===== src/rtl/stream_mux_pkg.sv =====
// Shared types and helpers for the round-robin stream multiplexer.
// Optional packet lock is enabled by defining STREAM_MUX_LOCK_EN.
package stream_mux_pkg;

    typedef enum logic {
        MODE_FIXED = 1'b0,
        MODE_RR    = 1'b1
    } mode_e;

    typedef enum logic {
        ST_IDLE,
        ST_LOCKED
    } lock_state_e;

    // Index width for n channels, never narrower than one bit.
    function automatic int idx_w(input int n);
        return (n > 1) ? $clog2(n) : 1;
    endfunction

endpackage


===== src/rtl/stream_mux_rr_if.sv =====
// Handshake and data bundle between producers, the mux and the consumer.
// master = producer/consumer environment, slave = the multiplexer.
interface stream_mux_rr_if
    import stream_mux_pkg::*;
#(
    parameter int NUM_CH = 8,
    parameter int DATA_W = 12
);
    localparam int CH_W = idx_w(NUM_CH);

    mode_e                      mode;
    logic [CH_W-1:0]            sel;
    logic [NUM_CH-1:0]          in_valid;
    logic [NUM_CH*DATA_W-1:0]   in_data;
    logic [NUM_CH-1:0]          in_last;
    logic [NUM_CH-1:0]          in_ready;
    logic                       out_valid;
    logic [DATA_W-1:0]          out_data;
    logic [CH_W-1:0]            out_ch;
    logic                       out_last;
    logic                       out_ready;

    modport master (
        output mode, sel, in_valid, in_data, in_last, out_ready,
        input  in_ready, out_valid, out_data, out_ch, out_last
    );

    modport slave (
        input  mode, sel, in_valid, in_data, in_last, out_ready,
        output in_ready, out_valid, out_data, out_ch, out_last
    );

endinterface


===== src/rtl/stream_mux_rr_arbiter.sv =====
// Rotating-priority encoder: the first requester after ptr wins, wrapping
// from NUM_CH-1 back to 0; ptr itself has the lowest priority.
module rr_arbiter
    import stream_mux_pkg::*;
#(
    parameter  int NUM_CH = 8,
    localparam int CH_W   = idx_w(NUM_CH)
) (
    input  logic [NUM_CH-1:0] req,
    input  logic [CH_W-1:0]   ptr,
    output logic              gnt_vld,
    output logic [CH_W-1:0]   gnt_idx
);

    // Scan from furthest to nearest so the nearest requester after ptr is the last write.
    always_comb begin
        // NOTE: every output gets a default before any branch, otherwise a latch is inferred.
        gnt_vld = 1'b0;
        gnt_idx = '0;
        for (int k = NUM_CH; k >= 1; k--) begin
            if (req[(int'(ptr) + k) % NUM_CH]) begin
                gnt_vld = 1'b1;
                gnt_idx = CH_W'((int'(ptr) + k) % NUM_CH);
            end
        end
    end

endmodule


===== src/rtl/stream_mux_rr.sv =====
// Registered N-channel stream multiplexer with FIXED or round-robin selection.
// Define STREAM_MUX_LOCK_EN to keep a channel granted until its last beat.
module stream_mux_rr
    import stream_mux_pkg::*;
#(
    parameter int NUM_CH = 8,
    parameter int DATA_W = 12
) (
    input  logic           clk,
    input  logic           rst,
    stream_mux_rr_if.slave bus
);
    localparam int CH_W = idx_w(NUM_CH);

    logic              load_en;
    logic              grant;
    logic              accept;
    logic [CH_W-1:0]   gnt_idx;
    logic [CH_W-1:0]   rr_ptr;
    logic              rr_vld;
    logic [CH_W-1:0]   rr_idx;
    logic              locked;
    logic [CH_W-1:0]   lock_ch;

    rr_arbiter #(.NUM_CH(NUM_CH)) u_arb (
        .req     (bus.in_valid),
        .ptr     (rr_ptr),
        .gnt_vld (rr_vld),
        .gnt_idx (rr_idx)
    );

    // The output register can take a new beat when empty or draining this cycle.
    assign load_en = !bus.out_valid || bus.out_ready;

`ifdef STREAM_MUX_LOCK_EN
    lock_state_e     state, state_nxt;
    logic [CH_W-1:0] lock_ch_nxt;
    logic            last_q;

    // Lock state register.
    always_ff @(posedge clk) begin
        // NOTE: reset is synchronous, so it sits inside the clocked branch and only acts on an edge.
        if (rst) begin
            state   <= ST_IDLE;
            lock_ch <= '0;
        end else begin
            state   <= state_nxt;
            lock_ch <= lock_ch_nxt;
        end
    end

    // A non-last beat locks onto its channel; the last beat releases the lock.
    always_comb begin
        state_nxt   = state;
        lock_ch_nxt = lock_ch;
        if (accept) begin
            if (bus.in_last[gnt_idx]) begin
                state_nxt = ST_IDLE;
            end else begin
                state_nxt   = ST_LOCKED;
                lock_ch_nxt = gnt_idx;
            end
        end
    end

    assign locked = (state == ST_LOCKED);

    // End-of-packet flag travels with its beat.
    always_ff @(posedge clk) begin
        if (rst)         last_q <= 1'b0;
        else if (accept) last_q <= bus.in_last[gnt_idx];
    end

    assign bus.out_last = last_q;
`else
    assign locked       = 1'b0;
    assign lock_ch      = '0;
    assign bus.out_last = 1'b0;
`endif

    // Grant selection: lock overrides mode; FIXED grants sel even without valid data.
    always_comb begin
        grant   = 1'b0;
        gnt_idx = '0;
        if (locked) begin
            grant   = 1'b1;
            gnt_idx = lock_ch;
        end else if (bus.mode == MODE_FIXED) begin
            grant   = (int'(bus.sel) < NUM_CH);
            gnt_idx = bus.sel;
        end else begin
            grant   = rr_vld;
            gnt_idx = rr_idx;
        end
    end

    assign accept = grant && load_en && !rst && bus.in_valid[gnt_idx];

    // One-hot ready toward the granted channel, independent of its valid.
    always_comb begin
        bus.in_ready = '0;
        if (grant && load_en && !rst) begin
            bus.in_ready[gnt_idx] = 1'b1;
        end
    end

    // Output register and round-robin pointer.
    always_ff @(posedge clk) begin
        // NOTE: sequential state uses non-blocking assignments so all registers update together.
        if (rst) begin
            bus.out_valid <= 1'b0;
            bus.out_data  <= '0;
            bus.out_ch    <= '0;
            rr_ptr        <= CH_W'(NUM_CH - 1);
        end else if (accept) begin
            bus.out_valid <= 1'b1;
            bus.out_data  <= bus.in_data[int'(gnt_idx) * DATA_W +: DATA_W];
            bus.out_ch    <= gnt_idx;
            rr_ptr        <= gnt_idx;
        end else if (load_en) begin
            bus.out_valid <= 1'b0;
        end
    end

endmodule

===== src/flat_wrapper.sv =====
// flat-port wrapper written by rule: the top's interface ports become plain ports
module stream_mux_rr_flat import stream_mux_pkg::*;
#(
    parameter int NUM_CH = 8,
    parameter int DATA_W = 12
)
  (clk, rst, bus_mode, bus_sel, bus_in_valid, bus_in_data, bus_in_last, bus_out_ready, bus_in_ready, bus_out_valid, bus_out_data, bus_out_ch, bus_out_last);
  stream_mux_rr_if #(.NUM_CH(NUM_CH), .DATA_W(DATA_W)) bus_i ();
  input  logic clk;
  input  logic rst;
  input wire logic [$bits(bus_i.mode)-1:0] bus_mode;
  input wire logic [$bits(bus_i.sel)-1:0] bus_sel;
  input wire logic [$bits(bus_i.in_valid)-1:0] bus_in_valid;
  input wire logic [$bits(bus_i.in_data)-1:0] bus_in_data;
  input wire logic [$bits(bus_i.in_last)-1:0] bus_in_last;
  input wire logic [$bits(bus_i.out_ready)-1:0] bus_out_ready;
  output wire logic [$bits(bus_i.in_ready)-1:0] bus_in_ready;
  output wire logic [$bits(bus_i.out_valid)-1:0] bus_out_valid;
  output wire logic [$bits(bus_i.out_data)-1:0] bus_out_data;
  output wire logic [$bits(bus_i.out_ch)-1:0] bus_out_ch;
  output wire logic [$bits(bus_i.out_last)-1:0] bus_out_last;
  assign bus_i.mode = bus_mode;
  assign bus_i.sel = bus_sel;
  assign bus_i.in_valid = bus_in_valid;
  assign bus_i.in_data = bus_in_data;
  assign bus_i.in_last = bus_in_last;
  assign bus_i.out_ready = bus_out_ready;
  assign bus_in_ready = bus_i.in_ready;
  assign bus_out_valid = bus_i.out_valid;
  assign bus_out_data = bus_i.out_data;
  assign bus_out_ch = bus_i.out_ch;
  assign bus_out_last = bus_i.out_last;
  stream_mux_rr #(.NUM_CH(NUM_CH), .DATA_W(DATA_W)) u_core (.clk(clk), .rst(rst), .bus(bus_i));
endmodule

===== config.mk =====
export PLATFORM = ihp-sg13g2
export DESIGN_NAME = stream_mux_rr_flat
export DESIGN_NICKNAME = d
export VERILOG_FILES = /design/src/rtl/stream_mux_pkg.sv /design/src/rtl/stream_mux_rr_if.sv /design/src/rtl/stream_mux_rr_arbiter.sv /design/src/rtl/stream_mux_rr.sv /design/src/flat_wrapper.sv
export SDC_FILE = /design/constraint.sdc
export NUM_CORES = 1
export LEC_CHECK = 0
export BUFFER_PORTS_ARGS = -buffer_cell sg13g2_buf_2
export CAP_MARGIN = 20
export CORE_MARGIN = 17
export CORE_UTILIZATION = 50
export CTS_BUF_LIST = sg13g2_buf_2 sg13g2_buf_4 sg13g2_buf_8
export CTS_CLUSTER_SIZE = 5
export DETAILED_ROUTE_END_ITERATION = 10
export MAX_ROUTING_LAYER = Metal4
export PLACE_DENSITY = 0.81
export SYNTH_ARGS = -nofsm -noshare
export SYNTH_HDL_FRONTEND = slang
export SYNTH_HIERARCHICAL = 1
export SYNTH_SLANG_ARGS = --single-unit

===== constraint.sdc =====
create_clock -name clk -period 5.1 [get_ports clk]
set_input_delay 0.765 -clock clk [delete_from_list [all_inputs] [get_ports clk]]
set_output_delay 0.765 -clock clk [all_outputs]
set_load 0.005 [all_outputs]

==> Word-level counts from Yosys, hierarchy flattened <==
Cells that the tools add are included.
{ "classes": {"n_addsub": 8, "mux": 49, "n_eq_ne": 0, "n_reduce_logical": 16, "n_mul": 1, "bitwise": 8, "n_shift": 1, "n_lt_le_gt_ge": 10, "n_div": 0} }
{ "op_table": {"columns": ["op", "count"], "rows": [
  ["$shiftx 96x32->12", 1],
  ["$lt 4x5->1 const B", 8],
  ["$mux 1", 29],
  ["$bmux 1 s3", 9],
  ["$mux 3", 9],
  ["$reduce_or 3->1", 8],
  ["$add 3x3->3 const B", 4],
  ["$and 1x1->1 const A", 8],
  ["$mux 8", 1],
  ["$add 3x1->3 const B", 2],
  ["$add 3x2->3 const B", 2],
  ["$mul 3x2->5 const B", 1],
  ["$logic_and 1x1->1", 4],
  ["$lt 3x4->1 const B", 1],
  ["$demux 1 s3", 1],
  ["$ge 3x1->1 const B", 1],
  ["$logic_not 1->1", 2],
  ["$reduce_bool 2->1", 1],
  ["$logic_or 1x1->1", 1]
]} }
{ "totals": {"n_memories": 0, "wordCells": 97, "in_bits": 119, "regBits": 19, "latchBits": 0, "mem_bits_ro": 0, "ram_bits": 0} }

==> Logic depth before layout (Yosys ltp) <==
Gate-level depths: netlist (run 1).
{ "depth": {"ltp_word": 20, "depth_mapped": 17, "mapped_depth_nobuf": 12} }

==> Modules after synthesis <==
Netlist (run 1), hierarchy kept.
{ "modules_own_cells": {"columns": ["mod", "seq_area_each_um2", "cells_each", "area_each_um2", "instances"], "rows": [
  ["stream_mux_rr", 930.8, 208, 3324.9, 1],
  ["rr_arbiter", 0.0, 161, 2035.5, 1]
]} }

==> Least setup slack after synthesis (run 1) <==
Ideal clock, no wire load.
{ "synth_timing": {"path_type": "in2out", "from": "input bus_in_valid[1]", "to": "output bus_in_ready[1]", "path_slack_ns": 2.084, "cell_stages": 13, "arrival_ns": 2.251, "cell_sequence": "buf_1 nor2b_1 a22oi_1 nand3_1 o21ai_1 a21oi_1 a221oi_1 a21o_1 buf_1 buf_4 buf_4 nand2_1 nor2b_1"} }
{ "synth_between": {"elab_chain_len": 17, "word_cells_on_any_way": 50, "cone_classes": "2 x order compare; 45 x mux; 3 x reduce/logical"} }
{ "synth_lines": {"columns": ["element", "line_no", "rtl"], "rows": [
  ["start, declared", "flat_wrapper.sv:13", "input wire logic [$bits(bus_i.in_valid)-1:0] bus_in_valid;"],
  ["$bmux 1 s3", "stream_mux_rr_arbiter.sv:21", "if (req[(int'(ptr) + k) % NUM_CH]) begin"],
  ["$mux 1 (not written as such) (2 in series)", "stream_mux_rr_arbiter.sv:21", null],
  ["$mux 3 (7 in series)", "stream_mux_rr_arbiter.sv:21", null],
  ["$mux 3 *", "stream_mux_rr_arbiter.sv:21", null],
  ["via u_core.rr_idx[0]", "stream_mux_rr.sv:21", "logic [CH_W-1:0] rr_idx;"],
  ["$mux 3 *", "stream_mux_rr.sv:88", "end else if (bus.mode == MODE_FIXED) begin"],
  ["$lt 3x4->1 (not written as such) / $ge 3x1->1 (equally long branches)", "stream_mux_rr.sv:103", "bus.in_ready[gnt_idx] = 1'b1;"],
  ["$logic_and 1x1->1 (not written as such)", "stream_mux_rr.sv:103", null],
  ["$mux 1 (not written as such)", "stream_mux_rr.sv:103", null],
  ["$demux 1 s3 *", "stream_mux_rr.sv:103", null],
  ["$mux 8 *", "stream_mux_rr.sv:102", "if (grant && load_en && !rst) begin"],
  ["end, declared", "flat_wrapper.sv:17", "output wire logic [$bits(bus_i.in_ready)-1:0] bus_in_ready;"]
]} }
The timed path passes the listed nets; every way through them passes the cells marked *. The select of a mux whose other input is x is not followed.

==> Final worst setup path (run 1) <==
{ "layout_timing": {"from": "input bus_in_valid[2]", "to": "register u_core/bus.out_ch[1] (netlist name)"} }
{ "layout_between": {"elab_chain_len": 15, "word_cells_on_any_way": 47, "cone_classes": "44 x mux; 3 x reduce/logical"} }
{ "layout_lines": {"columns": ["element", "line_no", "rtl"], "rows": [
  ["$bmux 1 s3", "stream_mux_rr_arbiter.sv:21", null],
  ["$mux 1 (not written as such) (2 in series)", "stream_mux_rr_arbiter.sv:21", null],
  ["$mux 3 (7 in series)", "stream_mux_rr_arbiter.sv:21", null],
  ["$mux 3 *", "stream_mux_rr_arbiter.sv:21", null],
  ["via u_core.rr_idx[1]", "stream_mux_rr.sv:21", null],
  ["$mux 3 *", "stream_mux_rr.sv:88", null],
  ["$bmux 1 s3", "stream_mux_rr.sv:97", "assign accept = grant && load_en && !rst && bus.in_valid[gnt_idx];"],
  ["$mux 1 (not written as such)", "stream_mux_rr.sv:97", null],
  ["$logic_and 1x1->1", "stream_mux_rr.sv:97", null]
]} }
Marked as above.
A chain may end at the register's enable or synchronous reset.

==> metrics, run 1 <==
outcome=finished, final reports clean; post-CTS setup repair buffer count=0; Total Wirelength=15.0 mm; critical path type=in -> reg; area grow syn2layout=23.7%; Clk pwr share=5.5%; via count=3474; CTS resizes=0; first-pass GRT wire length=23.4 mm; DRT antenna net count=0; Post-CTS Hold Fix Bufs=0; Int Power=0.762 mW; WL/cell=27.9 µm; final setup vio count=0; DR pass1 iterations=4; share of cells above drive strength 1=28.7%; top post-synthesis cells by count=mux2_1 (64), nor2_1 (40), a22oi_1 (33); worst slew pin tran=0.457 ns; Seq pwr share=24.8%; CTS sink cnt=19; hold_ws=0.335 ns; most numerous cell in the Yosys netlist=mux2_1; fin crit period=3.57 ns; Syn Inst Count=369; Metal4 wire length=456 µm; Yosys top cell area share=21.7%; post-synth top area cell=mux2_1; clock root buffer=buf_4; LEAKAGE=257 nW; number of global-route vias before repair=3657; pins over their fanout limit=0; # diodes=0; Setup TNS=0 ns; Clock Skew=0.00543 ns; Initial DRC Count=274; Num CTS Buffers=5; WL Metal2=7.13 mm; Initial Util=52.9%; fillcell total=542; largest net degree at the start of global routing=9; RSZ-0062 raised after global routing=no; Core Area=0.0101 mm²; switch share=40.5%; post-route setup slack=1.53 ns; grt total ovfl=0; Comb pwr share=69.7%; Synth Flop Type=dfrbpq_1; dpl hpwl=12.7 mm; maxcap violations=0; WP data arrival=3.61 ns; Cell Area, Synth=0.00536 mm²; Tot GR Track Use=14.8%; Die Y=138 µm; Worst Path Max Fanout=8; post-synthesis sequential area ratio=17.4%; Synth cell types=34; die area=0.0189 mm²; Clock transition at path regs=0.04 ns; Worst setup SP type=input port; dpl ws=1.39 ns; worst-skew pair later-pin latency=0.19 ns; Max clock buf depth=2; tapcell count=0; PwrDens=193 mW/mm²; I/O Pins=144; DRC=0; Final Hold Fails=0; TritonCTS clock tree=built; fin crit share=70.0%; Synth Warn #=5; VDD IR max=0.00167 V; vias per inst=6.48; global placement routability congestion=0.796; Required @ worst endpoint=5.14 ns; IO Port Bufs=134; die width=138 µm; final slew viol count=0; Final Core Density=65.4%; initial antenna violation count=0; CP Capture Type=flop; Metal3 WL post-DR=7.36 mm; row count=26; total power=1.28 mW; Psw=0.520 mW; syn_area_per_cell=14.5 µm²; HP Class=reg -> reg; fmax=0.280 GHz; top cells by area, synth=mux2_1 (22%), dfrbpq_1 (17%), mux4_1 (7.8%), a22oi_1 (6.7%), nor2_1 (5.4%); # nets final=656; Seq cells post-synth=19; Rel. slew slack=81.8%; H-tree depth=2
==> worst paths after layout <==
kind | startpoint | end | slack [ns] | depth (start not counted)
max reg2reg | u_core/rr_ptr[1] | u_core/bus.out_ch[1] | 1.54 | 16
min | u_core/bus.out_data[2] | u_core/bus.out_data[2] | 0.34 | 2
min reg2reg | u_core/bus.out_data[2] | u_core/bus.out_data[2] | 0.34 | 2
max | bus_in_valid[2] | u_core/bus.out_ch[1] | 1.53 | 15
==> critical path: stages <==
cell and delay, ns:
buf_2 0.07, buf_1 0.15, mux4_1 0.27, a221oi_1 0.25
a22oi_1 0.13, nor3_1 0.15, o21ai_1 0.24, nand3b_1 0.17
o21ai_1 0.20, a221oi_1 0.18, a221oi_1 0.42, buf_1 0.24
buf_1 0.18, nor2_1 0.07, nor3_1 0.11
==> cell usage in the layout, fill, tap and decap left out, types with 13 or more instances in the layout <==
master	instances
inv_1	13
dfrbpq_1	19
and3_1	14
nor2b_1	18
o21ai_1	19
mux2_1	64
a22oi_1	33
nor3_2	14
nor2_1	40
a21oi_1	14
buf_1	46
buf_2	134
tiehi	19
==> routing by layer <==
metal	global-route usage [%]	up-vias	share of wire [%]
Metal5	-	-	0
Metal4	0.0734	0	3.1
Metal3	17.7	126	49
Metal2	25.5	1645	48
Metal1	-	1703	-
==> area by class of cell <==
| cell class | count | area [µm²] | area share (%) |
|---|---|---|---|
| clock buffer | 5 | 72.6 | 1.09 |
| sequential | 19 | 931 | 14.0 |
| multi-input combinational | 299 | 3860 | 58.3 |
| tie | 20 | 145 | 2.19 |
| clock inverter | 1 | 5.44 | 0.0821 |
| timing repair buffer | 180 | 1550 | 23.4 |
| inverter | 12 | 65.3 | 0.985 |
==> sequential cells by signal, summed over array words and instances, names as in the netlist <==
signal and flops:
u_core/bus.out_data 12, u_core/bus.out_ch 3, u_core/rr_ptr 3, u_core/bus.out_valid 1
==> kinds of logic after synthesis <==
| logic type | share of synthesized area (%) |
|---|---|
| buffers and inverters | 10.3 |
| and+or+nand+nor | 25.4 |
| xor gates and xnor gates | 0.542 |
| AOI/OAI and AO/OA | 16.7 |
| DFF | 17.4 |
| other | 0.271 |
| muxes | 29.5 |
==> power groups by stage <==
| stage | logic [mW] | registers [mW] | clock network (mW) |
|---|---|---|---|
| after floorplan | 0.709 | 0.314 | 0 |
| after global placement | 0.853 | 0.320 | 0 |
| after detailed placement | 0.876 | 0.321 | 0 |
| after CTS | 0.879 | 0.319 | 0.0721 |
| after global routing | 0.961 | 0.325 | 0.0774 |
| final | 0.893 | 0.318 | 0.0703 |
==> metrics by stage <==
| step | area [µm²] | instances |
|---|---|---|
| 2_1_floorplan | 5490 | 387 |
| 3_3_place_gp | 6560 | 530 |
| 3_5_place_dp | 6560 | 530 |
| 4_1_cts | 6630 | 536 |
| 5_1_grt | 6630 | 536 |
| 6_report | 6630 | 536 |
Power figures use the tool's default switching activity.
==> run 2: changes to the inputs <==
Settings changed: CORE_UTILIZATION 50 to 47, PLACE_DENSITY 0.81 to 0.8.
Clock period 5.1 ns to 3.2 ns, I/O delays scaled along.
==> run 2 against run 1 <==
Effect of this change:
- count of clock-buffer cells in the layout unchanged
- worst hold slack got worse by 0.011 ns
- clock power increased by 55%
- critical path depth decreased by 3
- register-to-register slack got worse by 1.2 ns
- die area increased by 4.8%
- sequential share of layout area decreased by 0.095 points
- critical path type is now reg -> out
==> metrics, run 2 (synthesized netlist as in run 1, its figures left out) <==
CTS sink cnt=19; Worst setup SP type=flop; critical path type=reg -> out; worst-skew pair later-pin latency=0.19 ns; share of cells above drive strength 1=29.4%; Final Hold Fails=0; final slew viol count=0; hold_ws=0.324 ns; via count=3408; top flop regs=u_core/bus.out_data x12, u_core/bus.out_ch x3, u_core/rr_ptr x3; Total Wirelength=14.8 mm; Setup TNS=0 ns; I/O Pins=144; grt total ovfl=0; initial antenna violation count=0; first-pass GRT wire length=22.9 mm; IO Port Bufs=134; most common cell after layout, fill and taps aside=buf_2; tapcell count=0; HP Class=reg -> reg; Initial Util=49.5%; DR pass1 iterations=5; PwrDens=305 mW/mm²; pins over their fanout limit=0; VDD IR max=0.00341 V; register area=931 µm²; Worst Path Max Fanout=8; fmax=0.334 GHz; outcome=finished, final reports clean; H-tree depth=2; final setup vio count=0; Tot GR Track Use=13.9%; Initial DRC Count=198; max FFs per register=12; dpl hpwl=12.6 mm; Required @ worst endpoint=2.72 ns; global placement routability congestion=0.802; Clock Skew=0.00365 ns; row count=27; WL/cell=27.3 µm; total power=2.04 mW; fin crit share=93.6%; die width=141 µm; fin crit period=3.00 ns; number of global-route vias before repair=3539; # nets final=661; Clock transition at path regs=0.04 ns; Core Area=0.0108 mm²; fillcell total=571; clock root buffer=buf_4; Die Y=141 µm; WP data arrival=2.52 ns; DRT antenna net count=0; CTS resizes=0; Rel. slew slack=87.8%; vias per inst=6.30; area grow syn2layout=24.6%; most frequent cells in the layout=buf_2 (139), mux2_1 (64), buf_1 (46), nor2_1 (40), a22oi_1 (33); Max clock buf depth=2; maxcap violations=0; worst slew pin tran=0.307 ns; largest register by flop count=u_core/bus.out_data; TritonCTS clock tree=built; Num CTS Buffers=5; # diodes=0; Multi-input gate area=0.00386 mm²; die area=0.0198 mm²; non-filler cells, final=541; CP Capture Type=output port; DRC=0; largest net degree at the start of global routing=9; LEAKAGE=303 nW; RSZ-0062 raised after global routing=no; Placed Cells=535; Final Core Density=61.7%
run 2: final cells by class:
cell class                 count  area share [%]
clock buffer                   5            1.09
timing repair buffer         185            23.9
inverter                      12           0.978
multi-input combinational    299            57.9
sequential                    19            13.9
clock inverter                 1          0.0815
tie                           20            2.17
run 2: path summary, 6_finish.rpt:
| kind | depth (start not counted) | from | to | slack [ns] |
|---|---|---|---|---|
| worst max-delay path | 12 | u_core/rr_ptr[1] | bus_in_ready[3] | 0.20 |
| worst min-delay path | 2 | u_core/bus.out_ch[1] | u_core/bus.out_ch[1] | 0.32 |
| worst min register to register | 2 | u_core/bus.out_ch[1] | u_core/bus.out_ch[1] | 0.32 |
| worst max register to register | 15 | u_core/rr_ptr[1] | u_core/bus.out_data[9] | 0.31 |
run 2: power breakdown:
part           internal, mW  switching, mW  total [mW]
Sequential            0.461         0.0462       0.508
Clock                0.0582         0.0503       0.109
Combinational         0.704          0.717        1.42
Total                  1.22          0.814        2.04
run 2: repair_timing:
action | 4_1_cts | 5_1_grt
setup buffers | 0 | 0
hold buffers | 0 | 0
setup endpoints to repair | 0 | 2
run 2: critical path, cell delays in order, from the launching register on:
cell	delay [ns]
dfrbpq_1	0.30
buf_1	0.23
buf_1	0.21
a21o_1	0.14
a221oi_1	0.10
a221oi_1	0.21
nand2b_1	0.12
nand4_1	0.27
nand3b_1	0.17
o21ai_1	0.11
buf_1	0.21
nor2b_1	0.15
buf_2	0.10
run 2: metal layers:
layer | vias to the layer above | global-route usage [%] | wire, µm
Metal5 | - | - | 0
Metal3 | 132 | 17.0 | 7250
Metal4 | 0 | 0.187 | 612
Metal1 | 1715 | - | -
Metal2 | 1561 | 23.6 | 6900
run 2: metrics by stage:
stage	instance area, µm²	setup slack [ns]
floorplan	5490	0.754
global placement	6600	0.310
detailed placement	6600	0.259
CTS	6680	0.228
global route	6680	0.0152
finish	6680	0.204
==> run 3: changes to the inputs <==
Settings changed: ABC_AREA set to 1, CORE_UTILIZATION 47 to 48, PLACE_DENSITY 0.8 to 0.81, SYNTH_HIERARCHICAL 1 to not set.
==> run 3 against run 2 <==
Effect of this change:
- sequential share of layout area barely moved
- clock skew rose by 0.0017 ns
- die area rose by 0.31%
- critical path depth rose by 10
- fmax rose by 4.3%
- cell area barely moved
- routed wire length barely moved
- synthesized area rose by 2.5%
- first-iteration DRC count rose by 55%
- largest cell class unchanged
- highest routed layer unchanged
==> metrics, run 3 <==
CP Capture Type=output port; share of cells above drive strength 1=32.4%; # diodes=0; critical path type=reg -> out; HP Class=reg -> reg; WP data arrival=2.39 ns; tapcell count=0; dpl hpwl=12.8 mm; largest register by flop count=u_core.bus.out_data; maxcap violations=0; WL/cell=21.1 µm; max FFs per register=12; Total Wirelength=14.7 mm; Tot GR Track Use=13.7%; die area=0.0199 mm²; number of global-route vias before repair=3577; non-filler cells, final=700; initial antenna violation count=0; top cells by area, synth=nand2_1 (22%), dfrbpq_1 (17%), nand3_1 (10%), nand2_2 (9.5%), nor2_1 (8.7%); Synth cell types=30; r2r setup slk=0.40 ns; Seq cells post-synth=19; max incr delay on CP=0.27 ns; worst path bufs/invs=6; Critical Path, Cell by Cell=buf_1, buf_1, nand2_1, nand2_1, nand2b_1, nand3_1, nand2_2, nand2_1, nand2_1, nor2_1, nand2_2, nand2b_2, nand2_2, nand2_2, nand2_2, nand2_2, buf_1, nor2_2, buf_1, inv_2, nor2_1, buf_2; Initial DRC Count=306; worst-skew pair later-pin latency=0.19 ns; Syn Inst Count=539; fin crit period=2.87 ns; via count=3673; most common cell after layout, fill and taps aside=nand2_1; post-CTS setup repair buffer count=0; worst slew pin tran=0.390 ns; # nets final=820; post-synth top area cell=nand2_1; mux contribution to synthesized area=0%; Worst path most repeated cell=nand2_2; Final Hold Fails=0; Synth Warn #=1; Post-CTS Hold Fix Bufs=0; Metal4 wire length=484 µm; DRT antenna net count=0; fillcell total=685; area grow syn2layout=21.6%; Design Area, Final=0.00668 mm²; syn_area_per_cell=10.2 µm²; Clock Skew=0.00535 ns; post-synthesis sequential area ratio=16.9%; Worst setup SP type=flop; cell depth of the worst flop-to-flop path=26; Required @ worst endpoint=2.72 ns; outcome=finished, final reports clean; pins over their fanout limit=0; Worst Path Max Fanout=8; largest net degree at the start of global routing=9; Synth Flop Type=dfrbpq_1; Simple-Gate Fraction of Synth Area=61.7%; Core Area=0.0109 mm²; H-tree depth=2; post-route setup slack=0.327 ns; row count=27; Setup TNS=0 ns; cell depth of the worst hold path=2; Initial Util=50.6%; post-synthesis xor/xnor area fraction=1.06%; DRC=0; WL Metal2=8.13 mm; grt total ovfl=0; global placement routability congestion=0.752; top flop regs=u_core.bus.out_data x12, u_core.bus.out_ch x3, u_core.rr_ptr x3; fmax=0.348 GHz; Metal3 WL post-DR=6.13 mm; most numerous cell in the Yosys netlist=nand2_1; Die Y=141 µm; Num CTS Buffers=5; Crit. Startpoint=u_core.rr_ptr[0]; delay-heaviest family, CP=simple AND/OR/NAND/NOR gates; CTS resizes=0; Reg2Reg Launch Point=u_core.rr_ptr[0]; die width=141 µm; Post-DP Area=0.00661 mm²; final setup vio count=0; dpl ws=0.393 ns; Yosys top cell area share=21.9%; final slew viol count=0; Clock transition at path regs=0.04 ns; DR pass1 iterations=4; RSZ-0062 raised after global routing=no; I/O Pins=144; HP Start=u_core.bus.out_ch[0]; largest family of logic cells by synthesized area=simple AND/OR/NAND/NOR gates; vias per inst=5.25; CP max stage cell=dfrbpq_1; Max clock buf depth=2; TritonCTS clock tree=built; Cell Area, Synth=0.00550 mm²; most frequent cells in the layout=nand2_1 (166), buf_2 (135), nor2_1 (66), nand3_1 (63), nand2_2 (48); CTS sink cnt=19; Rel. slew slack=84.5%; top post-synthesis cells by count=nand2_1 (166), nor2_1 (66), nand3_1 (63); cell count along the critical path=22; clock root buffer=buf_4; Multi-input gate area=0.00384 mm²; post-synthesis compound-gate area fraction=7.06%; IO Port Bufs=134; Placed Cells=694; register area=931 µm²; first-pass GRT wire length=22.5 mm; fin crit share=89.8%
-- run 3: cell types whose count changed after synthesis, sizes merged, moves of 6 or more --
cell    delta
a21o       -6
a221oi    -11
a22oi     -33
and2       -8
and3      -13
buf        -8
inv       +31
mux2      -64
mux4      -11
nand2    +201
nand3     +59
nor2      +52
nor3      -20
o21ai      +6
-- run 3: cell type report --
| cell class | count | share of cell area [%] |
|---|---|---|
| Timing Repair Buffer | 166 | 21.7 |
| Sequential cell | 19 | 13.9 |
| Clock buffer | 5 | 1.09 |
| Multi-Input combinational cell | 446 | 57.5 |
| Tie cell | 20 | 2.17 |
| Clock inverter | 1 | 0.0814 |
| Inverter | 43 | 3.58 |
-- run 3: path summary, 6_finish.rpt --
check / endpoint
max: bus_in_ready[5]
min: u_core.bus.out_ch[0]
max reg2reg: u_core.bus.out_data[0]
min reg2reg: u_core.bus.out_ch[0]
-- run 3: cell families after synthesis --
| kind of cell | Yosys count |
|---|---|
| AO/OA/AOI/OAI | 41 |
| XOR/XNOR | 4 |
| buffers and inverters | 72 |
| flip-flops | 19 |
| other | 2 |
| AND/OR/NAND/NOR | 401 |
-- run 3: per-layer routing --
metal / part of all wire (%) / up-vias / GRT usage, %
Metal4: 3.3 / 0 / 0
Metal2: 55 / 1605 / 26.1
Metal3: 42 / 88 / 14.7
Metal1: - / 1980 / -
Metal5: 0 / - / -
-- run 3: per-stage QoR --
stage	hold WS (ns)	utilization [%]
after floorplan	0.286	-
after global placement	0.288	60.7
after detailed placement	0.290	60.7
after CTS	0.302	61.5
after global routing	0.325	61.5
final	0.298	61.5
-- run 3: worst min-delay path: cells and delay by family (launching register included) --
kind	cells	cell delay, ns
AOI/OAI and AO/OA	1	0.05
DFF	1	0.18
and+or+nand+nor	1	0.04
Power of run 3 is left out: the tool's default activity adds up to more than one toggle a clock period on the data nets, which glitch-free logic cannot reach.
